===== config.mk =====
export PLATFORM = asap7
export DESIGN_NAME = mem_access
export DESIGN_NICKNAME = d
export VERILOG_FILES = /design/src/rtl/mem_access_pkg.sv /design/src/rtl/mem_access_load_align.sv /design/src/rtl/mem_access.sv
export SDC_FILE = /design/constraint.sdc
export NUM_CORES = 1
export LEC_CHECK = 0
export ABC_AREA = 1
export BUFFER_PORTS_ARGS = -buffer_cell BUFx2_ASAP7_75t_R
export CORE_MARGIN = 1
export CORE_UTILIZATION = 58
export CORNER = TC
export DETAILED_ROUTE_END_ITERATION = 10
export PLACE_DENSITY = 0.95
export SETUP_SLACK_MARGIN = 20.0
export SYNTH_ARGS = -nofsm -noshare
export SYNTH_HDL_FRONTEND = slang
export SYNTH_SLANG_ARGS = --single-unit
export TNS_END_PERCENT = 50

===== constraint.sdc =====
# times in ps, capacitances in fF
create_clock -name clock -period 845 [get_ports clock]
set_clock_uncertainty 15 [all_clocks]
set_input_delay 126.75 -clock clock [delete_from_list [all_inputs] [get_ports clock]]
set_output_delay 126.75 -clock clock [all_outputs]
set_load 0.5 [all_outputs]

===== src/rtl/mem_access_pkg.sv =====
// Shared definitions for the memory stage: load/store mode encodings, writeback
// source codes, FSM states and the access-size helpers used to build bus requests.
package pipeline_defs;

    localparam logic [2:0] MSM_WORD   = 3'd0;
    localparam logic [2:0] MSM_HALF   = 3'd1;
    localparam logic [2:0] MSM_BYTE   = 3'd2;

    localparam logic [2:0] MSL_WORD   = 3'd0;
    localparam logic [2:0] MSL_HALF_S = 3'd1;
    localparam logic [2:0] MSL_HALF_U = 3'd2;
    localparam logic [2:0] MSL_BYTE_S = 3'd3;
    localparam logic [2:0] MSL_BYTE_U = 3'd4;

    localparam logic [2:0] SEL_LOAD   = 3'd1;

    typedef enum logic [1:0] {
        ST_IDLE = 2'd0,
        ST_REQ  = 2'd1,
        ST_WAIT = 2'd2,
        ST_DONE = 2'd3
    } state_e;

    typedef enum logic [1:0] {
        SZ_BYTE = 2'd0,
        SZ_HALF = 2'd1,
        SZ_WORD = 2'd2
    } size_e;

    // A store wins when both request bits are set, so its mode decides the size.
    function automatic size_e access_size(input logic is_store,
                                          input logic [2:0] msm,
                                          input logic [2:0] msl);
        size_e sz;
        if (is_store) begin
            case (msm)
                MSM_HALF: sz = SZ_HALF;
                MSM_BYTE: sz = SZ_BYTE;
                default:  sz = SZ_WORD;
            endcase
        end else begin
            case (msl)
                MSL_HALF_S, MSL_HALF_U: sz = SZ_HALF;
                MSL_BYTE_S, MSL_BYTE_U: sz = SZ_BYTE;
                default:                sz = SZ_WORD;
            endcase
        end
        return sz;
    endfunction

    function automatic logic is_misaligned(input size_e sz, input logic [1:0] addr_lo);
        logic bad;
        case (sz)
            SZ_HALF: bad = addr_lo[0];
            SZ_WORD: bad = |addr_lo;
            default: bad = 1'b0;
        endcase
        return bad;
    endfunction

    function automatic logic [3:0] byte_enable(input size_e sz,
                                               input logic [1:0] addr_lo,
                                               input logic mshw,
                                               input logic lshw);
        logic [3:0] be;
        case (sz)
            SZ_BYTE: be = 4'b0001 << addr_lo;
            SZ_HALF: be = addr_lo[1] ? 4'b1100 : 4'b0011;
            default: be = 4'b1111;
        endcase
        return be & {mshw, mshw, lshw, lshw};
    endfunction

    function automatic logic [31:0] store_data(input size_e sz, input logic [31:0] data);
        logic [31:0] d;
        case (sz)
            SZ_BYTE: d = {4{data[7:0]}};
            SZ_HALF: d = {2{data[15:0]}};
            default: d = data;
        endcase
        return d;
    endfunction

endpackage


===== src/rtl/mem_access_load_align.sv =====
// Load data alignment: moves the addressed byte/halfword lane down to bit 0 and
// sign- or zero-extends it according to the load mode.
module load_align
    import pipeline_defs::*;
(
    input  logic [31:0] rdata_i,
    input  logic [1:0]  addr_i,
    input  logic [2:0]  msl_i,
    output logic [31:0] data_o
);

    logic [31:0] lane_s;

    // Lane select and extension.
    always_comb begin
        lane_s = rdata_i >> {addr_i, 3'b000};
        case (msl_i)
            MSL_HALF_S: data_o = {{16{lane_s[15]}}, lane_s[15:0]};
            MSL_HALF_U: data_o = {16'h0000, lane_s[15:0]};
            MSL_BYTE_S: data_o = {{24{lane_s[7]}}, lane_s[7:0]};
            MSL_BYTE_U: data_o = {24'h000000, lane_s[7:0]};
            default:    data_o = rdata_i;
        endcase
    end

endmodule


===== src/rtl/mem_access.sv =====
// Memory stage: issues loads/stores to the data-memory controller, stalls the
// pipeline while an access is outstanding and produces writeback/forward bundles.
module mem_access
    import pipeline_defs::*;
#(
    parameter int DATA_W  = 32,
    parameter int TIMEOUT = 255
) (
    input  logic              clock,
    input  logic              reset,
    input  logic [2:0]        ex_mem_msm,
    input  logic [2:0]        ex_mem_msl,
    input  logic              ex_mem_readmem,
    input  logic              ex_mem_writemem,
    input  logic              ex_mem_mshw,
    input  logic              ex_mem_lshw,
    input  logic [DATA_W-1:0] ex_mem_regb,
    input  logic [2:0]        ex_mem_selwsource,
    input  logic [4:0]        ex_mem_regdest,
    input  logic              ex_mem_writereg,
    input  logic [DATA_W-1:0] ex_mem_aluout,
    input  logic [DATA_W-1:0] ex_mem_wbvalue,
    output logic              mem_mc_req,
    output logic              mem_mc_we,
    output logic [DATA_W-1:0] mem_mc_addr,
    output logic [3:0]        mem_mc_be,
    output logic [DATA_W-1:0] mem_mc_wdata,
    input  logic [DATA_W-1:0] mc_mem_rdata,
    input  logic              mc_mem_ready,
    output logic              mem_stall,
    output logic              mem_addrerr,
    output logic [DATA_W-1:0] mem_fw_wbvalue,
    output logic              mem_fw_writereg,
    output logic [4:0]        mem_wb_regdest,
    output logic              mem_wb_writereg,
    output logic [DATA_W-1:0] mem_wb_wbvalue
);

    localparam int CNT_W = $clog2(TIMEOUT + 1);

    state_e             state_q, state_d;
    logic [CNT_W-1:0]   wait_cnt_q, wait_cnt_d;
    logic               abort_q, abort_d;
    logic [31:0]        rdata_q, rdata_d;
    logic               mc_req_q, mc_req_d;
    logic               mc_we_q, mc_we_d;
    logic [31:0]        mc_addr_q, mc_addr_d;
    logic [3:0]         mc_be_q, mc_be_d;
    logic [31:0]        mc_wdata_q, mc_wdata_d;
    logic               addrerr_q, addrerr_d;
    logic [4:0]         wb_regdest_q, wb_regdest_d;
    logic               wb_writereg_q, wb_writereg_d;
    logic [31:0]        wb_wbvalue_q, wb_wbvalue_d;

    logic               mem_op_s;
    logic               is_store_s;
    size_e              size_s;
    logic               misalign_s;
    logic               issue_s;
    logic               timeout_s;
    logic               pass_wr_s;
    logic               done_wr_s;
    logic [31:0]        load_data_s;
    logic [31:0]        wb_value_s;
    logic               stall_s;
    logic               fw_writereg_s;
    logic [31:0]        fw_wbvalue_s;

    // Request decode; abort_q marks the held op of an aborted access so it is not re-issued.
    always_comb begin
        mem_op_s   = ex_mem_readmem | ex_mem_writemem;
        is_store_s = ex_mem_writemem;
        size_s     = access_size(is_store_s, ex_mem_msm, ex_mem_msl);
        misalign_s = is_misaligned(size_s, ex_mem_aluout[1:0]);
        issue_s    = (state_q == ST_IDLE) & mem_op_s & ~misalign_s & ~abort_q;
        timeout_s  = (wait_cnt_q == CNT_W'(TIMEOUT - 1));
        pass_wr_s  = ex_mem_writereg & ~mem_op_s & ~abort_q;
        done_wr_s  = ex_mem_writereg & ~is_store_s;
        wb_value_s = (ex_mem_selwsource == SEL_LOAD) ? load_data_s : ex_mem_wbvalue;
    end

    load_align u_load_align (
        .rdata_i (rdata_q),
        .addr_i  (ex_mem_aluout[1:0]),
        .msl_i   (ex_mem_msl),
        .data_o  (load_data_s)
    );

    // FSM state register.
    always_ff @(negedge clock or negedge reset) begin
        if (!reset) begin
            state_q <= ST_IDLE;
        end else begin
            state_q <= state_d;
        end
    end

    // FSM next-state logic.
    always_comb begin
        state_d = state_q;
        case (state_q)
            ST_IDLE: begin
                if (issue_s) begin
                    state_d = ST_REQ;
                end else begin
                    state_d = ST_IDLE;
                end
            end
            ST_REQ:  state_d = ST_WAIT;
            ST_WAIT: begin
                if (mc_mem_ready) begin
                    state_d = ST_DONE;
                end else if (timeout_s) begin
                    state_d = ST_IDLE;
                end else begin
                    state_d = ST_WAIT;
                end
            end
            ST_DONE: state_d = ST_IDLE;
            default: state_d = ST_IDLE;
        endcase
    end

    // FSM outputs: controller drive, writeback capture, stall and forward values.
    always_comb begin
        mc_req_d      = 1'b0;
        mc_we_d       = mc_we_q;
        mc_addr_d     = mc_addr_q;
        mc_be_d       = mc_be_q;
        mc_wdata_d    = mc_wdata_q;
        rdata_d       = rdata_q;
        wait_cnt_d    = wait_cnt_q;
        abort_d       = abort_q;
        addrerr_d     = 1'b0;
        wb_regdest_d  = wb_regdest_q;
        wb_writereg_d = wb_writereg_q;
        wb_wbvalue_d  = wb_wbvalue_q;
        stall_s       = 1'b0;
        fw_writereg_s = 1'b0;
        fw_wbvalue_s  = wb_value_s;
        case (state_q)
            ST_IDLE: begin
                wait_cnt_d = '0;
                abort_d    = 1'b0;
                if (issue_s) begin
                    mc_req_d      = 1'b1;
                    mc_we_d       = is_store_s;
                    mc_addr_d     = {ex_mem_aluout[31:2], 2'b00};
                    mc_be_d       = byte_enable(size_s, ex_mem_aluout[1:0], ex_mem_mshw, ex_mem_lshw);
                    mc_wdata_d    = store_data(size_s, ex_mem_regb);
                    wb_writereg_d = 1'b0;
                    stall_s       = 1'b1;
                end else begin
                    wb_regdest_d  = ex_mem_regdest;
                    wb_writereg_d = pass_wr_s;
                    wb_wbvalue_d  = wb_value_s;
                    addrerr_d     = mem_op_s & misalign_s & ~abort_q;
                    fw_writereg_s = pass_wr_s;
                end
            end
            ST_REQ: begin
                stall_s = 1'b1;
            end
            ST_WAIT: begin
                stall_s = 1'b1;
                if (mc_mem_ready) begin
                    rdata_d    = mc_mem_rdata;
                    mc_we_d    = 1'b0;
                    mc_addr_d  = 32'h0000_0000;
                    mc_be_d    = 4'b0000;
                    mc_wdata_d = 32'h0000_0000;
                end else if (timeout_s) begin
                    mc_we_d    = 1'b0;
                    mc_addr_d  = 32'h0000_0000;
                    mc_be_d    = 4'b0000;
                    mc_wdata_d = 32'h0000_0000;
                    addrerr_d  = 1'b1;
                    abort_d    = 1'b1;
                end else begin
                    wait_cnt_d = wait_cnt_q + CNT_W'(1);
                end
            end
            ST_DONE: begin
                wb_regdest_d  = ex_mem_regdest;
                wb_writereg_d = done_wr_s;
                wb_wbvalue_d  = wb_value_s;
                fw_writereg_s = done_wr_s;
            end
            default: begin
                mc_we_d    = 1'b0;
                mc_addr_d  = 32'h0000_0000;
                mc_be_d    = 4'b0000;
                mc_wdata_d = 32'h0000_0000;
                abort_d    = 1'b0;
            end
        endcase
    end

    // Datapath and output registers.
    always_ff @(negedge clock or negedge reset) begin
        if (!reset) begin
            wait_cnt_q    <= '0;
            abort_q       <= 1'b0;
            rdata_q       <= 32'h0000_0000;
            mc_req_q      <= 1'b0;
            mc_we_q       <= 1'b0;
            mc_addr_q     <= 32'h0000_0000;
            mc_be_q       <= 4'b0000;
            mc_wdata_q    <= 32'h0000_0000;
            addrerr_q     <= 1'b0;
            wb_regdest_q  <= 5'd0;
            wb_writereg_q <= 1'b0;
            wb_wbvalue_q  <= 32'h0000_0000;
        end else begin
            wait_cnt_q    <= wait_cnt_d;
            abort_q       <= abort_d;
            rdata_q       <= rdata_d;
            mc_req_q      <= mc_req_d;
            mc_we_q       <= mc_we_d;
            mc_addr_q     <= mc_addr_d;
            mc_be_q       <= mc_be_d;
            mc_wdata_q    <= mc_wdata_d;
            addrerr_q     <= addrerr_d;
            wb_regdest_q  <= wb_regdest_d;
            wb_writereg_q <= wb_writereg_d;
            wb_wbvalue_q  <= wb_wbvalue_d;
        end
    end

    assign mem_mc_req      = mc_req_q;
    assign mem_mc_we       = mc_we_q;
    assign mem_mc_addr     = mc_addr_q;
    assign mem_mc_be       = mc_be_q;
    assign mem_mc_wdata    = mc_wdata_q;
    assign mem_addrerr     = addrerr_q;
    assign mem_stall       = stall_s;
    assign mem_fw_writereg = fw_writereg_s;
    assign mem_fw_wbvalue  = fw_wbvalue_s;
    assign mem_wb_regdest  = wb_regdest_q;
    assign mem_wb_writereg = wb_writereg_q;
    assign mem_wb_wbvalue  = wb_wbvalue_q;

endmodule


After elaboration in Yosys (flattened, before gate mapping) --
Index checks and enable logic that the tools add are counted.
Word-level totals: register bits after elaboration 152, input bits 150, output and inout bits 143, word-level logic and storage cells 111
Cells by class: add/sub/neg operators 1, equal/unequal tests 19, shift-type cells 2, muxes and demuxes 49, bitwise operators 14, reductions and logical operators 13
Operators with widths (number):
- 32-bit case mux with 2 select lines | 4
- 32-bit 2-to-1 mux | 6
- 32-bit case mux with 4 select lines | 1
- 32-bit by 5-bit >> shifter with 16-bit output | 1
- 4-bit 2-to-1 mux | 6
- 8-bit 2-to-1 mux | 2
- 4-bit case mux with 2 select lines | 2
- 8-bit case mux with 2 select lines | 1
- 1-bit case mux with 2 select lines | 7
- 1-bit 2-to-1 mux | 12
- 2-bit inequality test (second input constant) | 5
- 5-bit case mux with 2 select lines | 1
- 3-bit by 1-bit == test with 1-bit output (second input constant) | 3
- 3-bit by 2-bit == test with 1-bit output (second input constant) | 3
- 3-bit AND reduction | 3
- 8-bit by 1-bit adder with 8-bit output (second input constant) | 1
- 1-bit AND | 8
- 8-bit == test (second input constant) | 1
- 2-bit case mux with 2 select lines | 2
- 2-bit case mux with 4 select lines | 1
- 2-bit OR reduction | 4
- 2-bit == test (second input constant) | 3
- 2-bit 2-to-1 mux | 3
- 5-bit 2-to-1 mux | 1
- 10 further kinds | 17

Longest topological paths before layout --
Gate-level depths: netlist of the first run.
depth in word-level cells 14, mapped depth 12, gate-level depth less buffers 9

Cells and area by module --
From an unflattened synthesis of the first run, not the netlist that was laid out.
Second synthesis, totals: cell total of the unflattened synthesis 1098, area total of the unflattened synthesis 140.362 um^2
Modules (own cells, without submodules):
- mem_access | times used 1, cells each 908, area each 118.142 um^2, sequential area each 56.862 um^2
- load_align | times used 1, cells each 190, area each 22.220 um^2, sequential area each 0.000 um^2

==> results.py, run 1 <==
metrics = {
    "floorplan": {
        "pin_count": 293,
        "initial_core_util_pct": 58.74,
        "core_sq_um": 229.4,
        "die_w_microns": 17.24,
        "die_area_sq_um": 297.3,
        "die_y_microns": 17.24,
        "rows": 56,
    },
    "pwr": {
        "p_sw_share_pct": 43.90,
        "p_int_uw": 725.1,
        "p_switching_uw": 567.5,
        "power.total_uw": 1293,
        "p_leak_uw": 0.1305,
        "p_comb_share_pct": 45.5,
        "vdd_drop_max_mv": 3.119,
        "power.density_nw_per_um2": 7091,
        "power_frac_seq_pct": 32.0,
        "clkPwrFrac_pct": 22.5,
    },
    "detailed_routing": {
        "wl_per_cell_microns": 2.044,
        "vias_per_cell": 6.709,
        "routed-wl-m3_mm": 1.747,
        "vias": 11860,
        "dr.pass1.iters": 4,
        "drt_iter0_drc": 225,
        "wl_m2_mm": 1.046,
        "wl_m4_microns": 618,
        "ant_nets": 0,
        "route.final.wire_length_mm": 3.611,
        "route.detailed.drc": 0,
    },
    "synth": {
        "synthTopCellsByArea": "DFFASRHQNx1, NAND2x1, OAI21x1",
        "synth.avg_cell_area_sq_um": 0.1325,
        "ys_seq_area_share_pct": 42.19,
        "async_flop_share_pct": 100.0,
        "synth_ff_type": "DFFASRHQNx1",
        "syn-cell-area_sq_um": 134.8,
        "synth_top_area_cell": "DFFASRHQNx1",
        "ys_seq_elements": 150,
        "synth_top_cell_area_share_pct": 42.19,
        "synth_cell_types": 31,
        "yosysWarnings": 1,
        "syn_inst": 1017,
    },
    "critical_path": {
        "crit_path_end_kind": "primary output",
        "path_cells": "INVx1, OA21x2, AOI22x1, NOR2x2, AOI21x1, BUFx3, AOI21x1, BUFx3",
        "slowest_delay_ps": 60,
        "crit_type": "reg2out",
        "start_kind": "flop",
        "cp_slowest_cell": "DFFASRHQNx1",
        "critical_path_arrival_ps": 760,
        "worst_ep_required_time_ps": 703,
        "cp_max_fo": 4,
    },
    "sta": {
        "hold_slack_ps": 41.54,
        "drv_slew": 0,
        "slew_headroom_pct": 44.35,
        "tns_ps": -1271,
        "worst_pin_slew_ps": 178.1,
        "finalHoldViolations": 0,
        "setup_ws_ps": -56.99,
        "setup-violations-final": 33,
        "rsz0062_at_grt": "true",
    },
    "placed_design": {
        "dp_slack_ps": 0.7662,
        "hpwl_mm": 2.709,
        "portBuffers": 290,
        "place_congestion": 0.5869,
    },
    "hold_path": {
        "hold_path_class": "reg2reg",
    },
    "grt": {
        "grt_pass1_wl_mm": 5.660,
        "grt_overflow_total": 0,
        "grt_pass1_vias": 11620,
        "track_usage_pct": 14.72,
        "grt_max_degree": 43,
    },
    "clocking": {
        "htree_levels": 4,
        "clk_latency_ps": 98,
        "numCtsBuffers": 17,
        "path_clk_slew_ps": 12,
        "cts_tree": "built",
        "cts.sinks": 150,
        "clk_path_buf_depth": 2,
        "cts_hold_buf": 0,
        "cts_root_buffer": "BUFx4",
    },
    "status": {
        "violations": "setup timing",
        "status": "finished with violations",
    },
    "cells_and_area": {
        "final_cell_mix": "INVx1, BUFx2, NAND2x1, DFFASRHQNx1, TIEHIx1",
        "area_growth_pct": 35.27,
        "drive_above_1_share_pct": 29.91,
        "nets": 1792,
        "final_common_cell": "INVx1",
        "n_fill_cell": 1020,
        "antenna_cells": 0,
    },
    "job": {
        "maxCapViolations": 0,
    },
}
cell usage after synthesis, drive strengths merged, types with 3 or more instances:
cell,count
AND2,9
AND3,23
AO21,53
AO32,4
AOI21,70
BUF,62
DFFASRHQN,150
INV,167
NAND2,222
NAND3,3
NOR2,47
NOR3,4
OA21,57
OAI21,123
OAI22,10
OR3,4
power by group through the flow:
stage / clock network, uW / logic [uW] / registers [uW]
after CTS: 290 / 585 / 411
after floorplan: 40.6 / 421 / 401
after global routing: 311 / 616 / 417
after global placement: 40.6 / 557 / 410
final: 291 / 588 / 413
after detailed placement: 40.6 / 567 / 413
stage by stage:
stage          utilization [%]  cell area (sq um)  std cells
3_3_place_gp             72.61              166.6       1564
4_1_cts                  79.14              181.6       1760
5_1_grt                  79.45              182.3       1767
6_report                 79.45              182.3       1767
3_5_place_dp             72.61              166.6       1564
2_1_floorplan                -              142.3       1167
repair_timing:
| action | CTS | global route |
|---|---|---|
| setup buffers | 14 | 7 |
| resized for setup | 24 | 4 |
| pin swaps | 16 | 10 |
| endpoints found under the setup margin | 34 | 34 |
| cloned | 1 | 0 |
per-layer routing:
layer	vias to the layer above	GRT usage, %	share of wire [%]
M1	4305	-	-
M2	6101	30.10	29
M3	1207	29.16	48
M4	242	7.163	17
M5	0	6.318	5.5
M6	0	0	0
M7	-	0	0
worst paths after layout:
check / startpoint / to / slack, ps / cells after the start
setup / recovery: rdata_q[31]$_DFFE_NN0P_ / mem_fw_wbvalue[26] / -57 / 8
hold / removal: mem_mc_wdata[23]$_DFFE_NN0P_ / mem_mc_wdata[23]$_DFFE_NN0P_ / 42 / 1
setup reg to reg: state_q[1]$_DFF_NN0_ / rdata_q[29]$_DFFE_NN0P_ / 443 / 7
hold reg to reg: mem_mc_wdata[23]$_DFFE_NN0P_ / mem_mc_wdata[23]$_DFFE_NN0P_ / 42 / 1
max in group asynchronous: reset / mem_mc_wdata[27]$_DFFE_NN0P_ / 257 / 2
min in group asynchronous: reset / mem_mc_addr[14]$_DFFE_NN0P_ / 453 / 1
kinds of logic after synthesis:
| kind of cell | share of synthesized area (%) |
|---|---|
| AO/OA/AOI/OAI | 26.27 |
| other | 0.06491 |
| XOR/XNOR | 0.1190 |
| flip-flops | 42.19 |
| buffers and inverters | 10.16 |
| AND/OR/NAND/NOR | 21.19 |
state kept, by name, summed over array words and instances (netlist names):
signal,flops
abort_q,1
mem_wb_regdest,5
mem_mc_addr,30
mem_mc_wdata,32
wait_cnt_q,8
mem_addrerr,1
mem_mc_req,1
mem_mc_be,4
rdata_q,32
mem_wb_wbvalue,32
state_q,2
mem_mc_we,1
mem_wb_writereg,1
critical path, delay by kind of cell (launching register included):
| family | cells | cell delay [ps] |
|---|---|---|
| AO/OA/AOI/OAI | 4 | 94 |
| buffers and inverters | 3 | 67 |
| flip-flops | 1 | 60 |
| AND/OR/NAND/NOR | 1 | 18 |
final cells by class:
cell class,count,area [sq um],share of cell area [%]
tie cells,152,6.648,3.647
clock inverters,165,9.900,5.431
flip-flops and latches,150,56.86,31.19
well taps,112,3.266,1.792
multi-input cells,636,64.71,35.50
inverters,166,7.684,4.215
clock buffers,17,3.368,1.848
repair buffers,369,29.86,16.38
(Power assumes the default switching activity.)
==> run 2: changes to the inputs <==
--- a/config.mk
+++ b/config.mk
@@ -8,12 +8,14 @@
 export ABC_AREA = 1
 export BUFFER_PORTS_ARGS = -buffer_cell BUFx2_ASAP7_75t_R
 export CORE_MARGIN = 1
-export CORE_UTILIZATION = 58
+export CORE_UTILIZATION = 59
 export CORNER = TC
 export DETAILED_ROUTE_END_ITERATION = 10
 export PLACE_DENSITY = 0.95
 export SETUP_SLACK_MARGIN = 20.0
 export SYNTH_ARGS = -nofsm -noshare
 export SYNTH_HDL_FRONTEND = slang
+export SYNTH_HIERARCHICAL = 1
+export SYNTH_MINIMUM_KEEP_SIZE = 0
 export SYNTH_SLANG_ARGS = --single-unit
 export TNS_END_PERCENT = 50
==> run 2 against run 1 <==
Effect of this change: the run still ends with setup timing unresolved; global-route usage grew 0.55 points; clock-buffer cell count grew 3; critical endpoint unchanged; non-clock buffer count grew 1; critical path depth grew 3; via count grew 5.0%; largest cell class unchanged; synthesized area grew 4.2%; sequential power shrank 14%; clock power grew 11%.
==> results.py, run 2 <==
metrics = {
    "grt": {
        "grt_pass1_wl_mm": 5.950,
        "track_usage_pct": 15.28,
        "grt_pass1_vias": 12080,
        "grt_overflow_total": 0,
        "grt_max_degree": 80,
    },
    "status": {
        "violations": "setup timing",
        "status": "finished with violations",
    },
    "synth": {
        "yosys-top-cells-count": "INVx1, NAND2x1, DFFASRHQNx1",
        "ys_seq_area_share_pct": 40.51,
        "async_flop_share_pct": 100.0,
        "synth_top_area_cell": "DFFASRHQNx1",
        "synth_top_cell_area_share_pct": 40.51,
        "ys_seq_elements": 150,
        "synth_cell_types": 30,
        "yosys.area_share.simple_pct": 24.73,
        "yosysWarnings": 33,
        "synthTopCellsByArea": "DFFASRHQNx1, OAI21x1, NAND2x1",
        "syn_inst": 1098,
        "synth.avg_cell_area_sq_um": 0.1278,
        "synthXorXnorAreaFrac_pct": 0.5713,
        "syn-cell-area_sq_um": 140.4,
        "synth_ff_type": "DFFASRHQNx1",
        "synth_fa_ha_area_share_pct": 0,
        "synth_comb_area_leader": "simple AND/OR/NAND/NOR gates",
        "synth.most_common_cell": "INVx1",
        "synth_compound_area_share_pct": 22.50,
    },
    "floorplan": {
        "die_area_sq_um": 303.6,
        "die_y_microns": 17.42,
        "rows": 56,
        "initial_core_util_pct": 60.32,
        "die_w_microns": 17.42,
        "core_sq_um": 232.7,
        "pin_count": 293,
    },
    "cells_and_area": {
        "multi_input_area_sq_um": 69.14,
        "drive_above_1_share_pct": 32.57,
        "fin_cells": 1853,
        "nets": 1878,
        "area_growth_pct": 36.70,
        "n_fill_cell": 867,
        "antenna_cells": 0,
        "final_common_cell": "INVx1",
        "regArea_sq_um": 56.86,
        "utilization_pct": 82.46,
        "final_cell_mix": "INVx1, BUFx2, DFFASRHQNx1, TIEHIx1, OAI21x1",
    },
    "critical_path": {
        "start_kind": "flop",
        "path_cells": "INVx2, INVx2, OR3x1, AOI21x1, NOR2x2, BUFx6f, NAND2x1, NAND2x1, OA21x2, INVx1, BUFx2",
        "slowest_delay_ps": 59,
        "cp_slowest_cell": "DFFASRHQNx1",
        "cp_max_fo": 4,
        "crit_type": "reg2out",
        "cp.buffers_inverters": 5,
        "cp_top_family": "buffers and inverters",
        "critical_path_arrival_ps": 789,
        "worst_ep_required_time_ps": 703,
        "crit_path_end_kind": "primary output",
    },
    "sta": {
        "setup_ws_ps": -85.68,
        "drv_slew": 0,
        "slew_headroom_pct": 17.33,
        "setup-violations-final": 33,
        "finalHoldViolations": 0,
        "rsz0062_at_grt": "true",
        "worst_pin_slew_ps": 264.5,
    },
    "clocking": {
        "cts_tree": "built",
        "cts_root_buffer": "BUFx4",
        "cts_hold_buf": 0,
        "clk_latency_ps": 98,
        "path_clk_slew_ps": 11,
        "numCtsBuffers": 17,
        "htree_levels": 4,
        "cts.sinks": 150,
        "clk_path_buf_depth": 2,
    },
    "pwr": {
        "power_frac_seq_pct": 27.7,
        "clkPwrFrac_pct": 25.0,
        "p_leak_uw": 0.1392,
        "p_int_uw": 714.6,
        "vdd_drop_max_mv": 3.406,
        "p_switching_uw": 574.1,
        "power.density_nw_per_um2": 6717,
        "p_sw_share_pct": 44.54,
        "p_comb_share_pct": 47.3,
    },
    "detailed_routing": {
        "route.final.wire_length_mm": 3.930,
        "routed-wl-m3_mm": 1.966,
        "route.detailed.drc": 0,
        "vias_per_cell": 6.719,
        "vias": 12450,
        "wl_m2_mm": 1.075,
        "wl_m4_microns": 604,
        "dr.pass1.iters": 4,
        "wl_per_cell_microns": 2.121,
        "drt_iter0_drc": 230,
        "ant_nets": 0,
    },
    "placed_design": {
        "portBuffers": 290,
        "dp_slack_ps": 8.987,
        "place_congestion": 0.5705,
        "hpwl_mm": 2.734,
        "dp_cells": 1644,
    },
    "hold_path": {
        "hold_path_class": "reg2reg",
    },
    "job": {
        "maxCapViolations": 0,
    },
}
==> run 2: cell count changes after synthesis, sizes merged, moves of 7 or more <==
cell   previous run  this run
NAND3             3        46
AO21             53        73
AND2              9        22
AND3             23        50
OA21             57        48
AOI22             1         8
NAND2           222       184
INV             167       245
NOR2             47        34
OAI21           123       148
AOI21            70        16
OAI22            10         0
==> run 2: worst register-to-register path: cells and delay by family (launching register included) <==
kind	cells	stage delay, ps
DFF	1	70
AOI/OAI and AO/OA	1	31
and+or+nand+nor	3	240
buffers and inverters	3	80
==> run 2: cells by family after synthesis <==
kind of cell / Yosys count
simple gates: 345
other cells: 2
buf+inv: 303
compound gates: 293
flops: 150
xor+xnor: 5
==> run 2: worst paths after layout <==
| path | depth (start not counted) | slack [ps] | end | start |
|---|---|---|---|---|
| setup / recovery | 11 | -86 | mem_fw_wbvalue[26] | rdata_q[31]$_DFFE_NN0P_ |
| hold / removal | 1 | 41 | mem_mc_addr[5]$_DFFE_NN0P_ | mem_mc_addr[5]$_DFFE_NN0P_ |
| setup reg to reg | 7 | 384 | mem_mc_addr[8]$_DFFE_NN0P_ | state_q[0]$_DFF_NN0_ |
| hold reg to reg | 1 | 41 | mem_mc_addr[5]$_DFFE_NN0P_ | mem_mc_addr[5]$_DFFE_NN0P_ |
| max in group asynchronous | 2 | 275 | mem_wb_wbvalue[26]$_DFFE_NN0P_ | reset |
| min in group asynchronous | 2 | 463 | wait_cnt_q[0]$_DFFE_NN0P_ | reset |
==> run 2: repair_timing <==
| action | CTS | global route |
|---|---|---|
| endpoints found under the setup margin | 34 | 34 |
| pin swaps | 14 | 9 |
| setup buffers | 16 | 12 |
| resized for setup | 44 | 34 |
==> run 2: layout make-up <==
type	count	area share (%)
Clock inverter	162	5.144
Clock buffer	20	2.318
Multi-Input combinational cell	643	36.03
Sequential cell	150	29.64
Tie cell	152	3.465
Tap cell	112	1.702
Inverter	244	5.927
Timing Repair Buffer	370	15.78
==> run 2: stage by stage <==
| stage | instance area, sq um | hold slack, ps | total power (uW) | TNS [ps] |
|---|---|---|---|---|
| after floorplan | 149.4 | 39.64 | 827.1 | -197.4 |
| after global placement | 173.2 | 41.20 | 957.0 | 0 |
| after CTS | 189.9 | 41.30 | 1270 | -2210 |
| final | 191.9 | 41.28 | 1289 | -2272 |
| after global routing | 191.9 | 42.37 | 1335 | -2793 |
| after detailed placement | 173.2 | 41.44 | 970.1 | 0 |
==> run 2: routing by layer <==
metal	vias to the layer above	track usage, %	share of wire, %
M1	4520	-	-
M2	6400	30.02	27
M3	1246	31.34	50
M4	280	6.139	15
M5	2	7.728	7.2
M6	2	0	0
M7	-	0	0.025
==> run 2: power by group through the flow <==
stage / clock (uW) / combinational (uW) / sequential (uW)
6_report: 323 / 610 / 357
4_1_cts: 319 / 595 / 355
3_5_place_dp: 40.6 / 575 / 355
5_1_grt: 341 / 634 / 360
2_1_floorplan: 40.6 / 437 / 350
3_3_place_gp: 40.6 / 564 / 353
==> run 3: changes to the inputs <==
--- a/config.mk
+++ b/config.mk
@@ -8,11 +8,12 @@
 export ABC_AREA = 1
 export BUFFER_PORTS_ARGS = -buffer_cell BUFx2_ASAP7_75t_R
 export CORE_MARGIN = 1
-export CORE_UTILIZATION = 59
+export CORE_UTILIZATION = 49
 export CORNER = TC
 export DETAILED_ROUTE_END_ITERATION = 10
-export PLACE_DENSITY = 0.95
+export PLACE_DENSITY = 0.88
 export SETUP_SLACK_MARGIN = 20.0
+export SLEW_MARGIN = 0
 export SYNTH_ARGS = -nofsm -noshare
 export SYNTH_HDL_FRONTEND = slang
 export SYNTH_HIERARCHICAL = 1
==> constraint.sdc (replaced) <==
# times in ps, capacitances in fF
create_clock -name clock -period 830 [get_ports clock]
set_clock_uncertainty 15 [all_clocks]
set_input_delay 124.5 -clock clock [delete_from_list [all_inputs] [get_ports clock]]
set_output_delay 124.5 -clock clock [all_outputs]
set_load 0.5 [all_outputs]
==> run 3 against run 2 <==
Effect of this change: the flow still finishes with violations (setup timing); worst setup slack got worse by 12 ps; combinational power is essentially flat; wire length down 8.1%; sequential share of layout area is the same; die area is 18% higher; critical path depth is the same.
==> results.py, run 3 (synthesized netlist as in run 2, its figures left out) <==
metrics = {
    "critical_path": {
        "path_cells": "INVx2, INVx1, OR3x1, AOI21x1, NOR2x2, BUFx24, NAND2x1, NAND2x1, OA21x2, INVx1, BUFx2",
        "slowest_delay_ps": 59,
        "cp_slowest_cell": "DFFASRHQNx1",
        "critical_path_arrival_ps": 788,
        "start_kind": "flop",
        "cp_top_family": "buffers and inverters",
        "cp_max_fo": 8,
        "startpoint": "rdata_q[31]$_DFFE_NN0P_",
        "crit-reg2reg-launch": "wait_cnt_q[0]$_DFFE_NN0P_",
        "crit_path_end_kind": "primary output",
        "crit_type": "reg2out",
        "worst_ep_required_time_ps": 691,
        "cp.buffers_inverters": 5,
    },
    "clocking": {
        "path_clk_slew_ps": 10,
        "htree_levels": 4,
        "clk_path_buf_depth": 2,
        "numCtsBuffers": 17,
        "cts_tree": "built",
        "cts_root_buffer": "BUFx4",
        "cts.sinks": 150,
        "clk_latency_ps": 99,
    },
    "grt": {
        "track_usage_pct": 12.24,
        "grt_max_degree": 65,
        "grt_pass1_wl_mm": 5.659,
        "grt_overflow_total": 0,
        "grt_pass1_vias": 11780,
    },
    "pwr": {
        "power_frac_seq_pct": 27.9,
        "vdd_drop_max_mv": 2.950,
        "clkPwrFrac_pct": 25.0,
        "p_comb_share_pct": 47.1,
        "power.density_nw_per_um2": 6751,
        "p_int_uw": 738.7,
        "p_switching_uw": 556.5,
        "p_sw_share_pct": 42.96,
        "p_leak_uw": 0.1407,
    },
    "sta": {
        "rsz0062_at_grt": "true",
        "setup_ws_ps": -97.24,
        "slew_headroom_pct": 57.31,
        "drv_slew": 0,
        "worst_pin_slew_ps": 136.6,
        "tns_ps": -2541,
        "setup-violations-final": 33,
        "finalHoldViolations": 0,
    },
    "cells_and_area": {
        "fin_area_sq_um": 191.9,
        "antenna_cells": 0,
        "final_common_cell": "INVx1",
        "fin_cells": 1875,
        "drive_above_1_share_pct": 32.67,
        "area_growth_pct": 36.70,
        "final_cell_mix": "INVx1, BUFx2, DFFASRHQNx1, TIEHIx1, OAI21x1",
        "nets": 1889,
    },
    "placed_design": {
        "portBuffers": 290,
        "place_congestion": 0.5812,
        "placed_cell_area_sq_um": 174.3,
        "dp_cells": 1663,
        "hpwl_mm": 2.743,
    },
    "detailed_routing": {
        "route.final.wire_length_mm": 3.612,
        "drt_iter0_drc": 256,
        "wl_per_cell_microns": 1.926,
        "dr.pass1.iters": 4,
        "vias": 12020,
        "route.detailed.drc": 0,
        "ant_nets": 0,
        "vias_per_cell": 6.412,
    },
    "floorplan": {
        "die_w_microns": 18.92,
        "die_area_sq_um": 358.1,
        "core_sq_um": 282.0,
        "rows": 62,
        "initial_core_util_pct": 49.77,
        "die_y_microns": 18.92,
        "pin_count": 293,
    },
    "status": {
        "status": "finished with violations",
        "violations": "setup timing",
    },
    "hold_path": {
        "hold_path_class": "reg2reg",
        "hp-start": "mem_mc_wdata[12]$_DFFE_NN0P_",
    },
    "job": {
        "maxCapViolations": 0,
    },
}
-- run 3: cell types whose count changed in the layout (fill, tap and decap cells not counted), moves of 2 or more --
cell / delta
BUFx3: +14
BUFx6f: -4
CKINVDCx5p33: -3
CKINVDCx8: -3
INVx1: +3
BUFx24: +2
INVx2: -2
INVx3: +2
NOR2x1: +2
NOR2x2: -2
-- run 3: final cells by class --
class | instances | area, sq um
repair buffers | 381 | 31.27
clock inverters | 159 | 8.077
inverters | 244 | 11.34
multi-input cells | 643 | 68.96
flip-flops and latches | 150 | 56.86
tie cells | 152 | 6.648
well taps | 124 | 3.616
clock buffers | 22 | 5.088
fillers | 1304 | 90.16
-- run 3: final timing paths --
path	cells after the start	slack, ps	endpoint
max	11	-97	mem_fw_wbvalue[28]
min in group asynchronous	1	440	mem_wb_wbvalue[6]$_DFFE_NN0P_
max in group asynchronous	2	246	mem_mc_wdata[12]$_DFFE_NN0P_
min	1	41	mem_mc_wdata[12]$_DFFE_NN0P_
max reg2reg	8	489	wait_cnt_q[1]$_DFFE_NN0P_
min reg2reg	1	41	mem_mc_wdata[12]$_DFFE_NN0P_
-- run 3: repair_timing --
item                       4_1_cts  5_1_grt
setup buffers                   20       11
pin swaps                        8       11
resized for setup               54       12
hold buffers                     0        0
cloned                           1        0
setup endpoints to repair       34       34
-- run 3: stage by stage --
stage	util [%]	total power, uW	setup slack, ps	hold WS [ps]
global route	68.03	1348	-117.7	42.00
global placement	61.80	974.4	-0.7016	41.19
CTS	67.61	1289	-93.84	40.95
floorplan	-	842.1	-13.70	39.64
detailed placement	61.80	985.5	-2.769	41.32
finish	68.03	1295	-97.24	40.74
-- run 3: power by group through the flow --
stage                     sequential [uW]  combinational, uW  clock, uW
after floorplan                       356                445       41.3
after global placement                359                574       41.3
after detailed placement              361                583       41.3
after CTS                             361                604        324
after global routing                  365                639        343
final                                 361                610        324
-- run 3: layer usage --
layer | GRT usage [%] | part of all wire (%) | wire, microns | vias to the layer above
M7 | 0 | 0 | 0 | -
M6 | 0 | 0 | 0 | 0
M5 | 5.871 | 6.2 | 223 | 2
M4 | 6.505 | 16 | 580 | 231
M3 | 23.06 | 47 | 1695 | 1127
M2 | 25.31 | 31 | 1113 | 6122
M1 | - | - | - | 4541
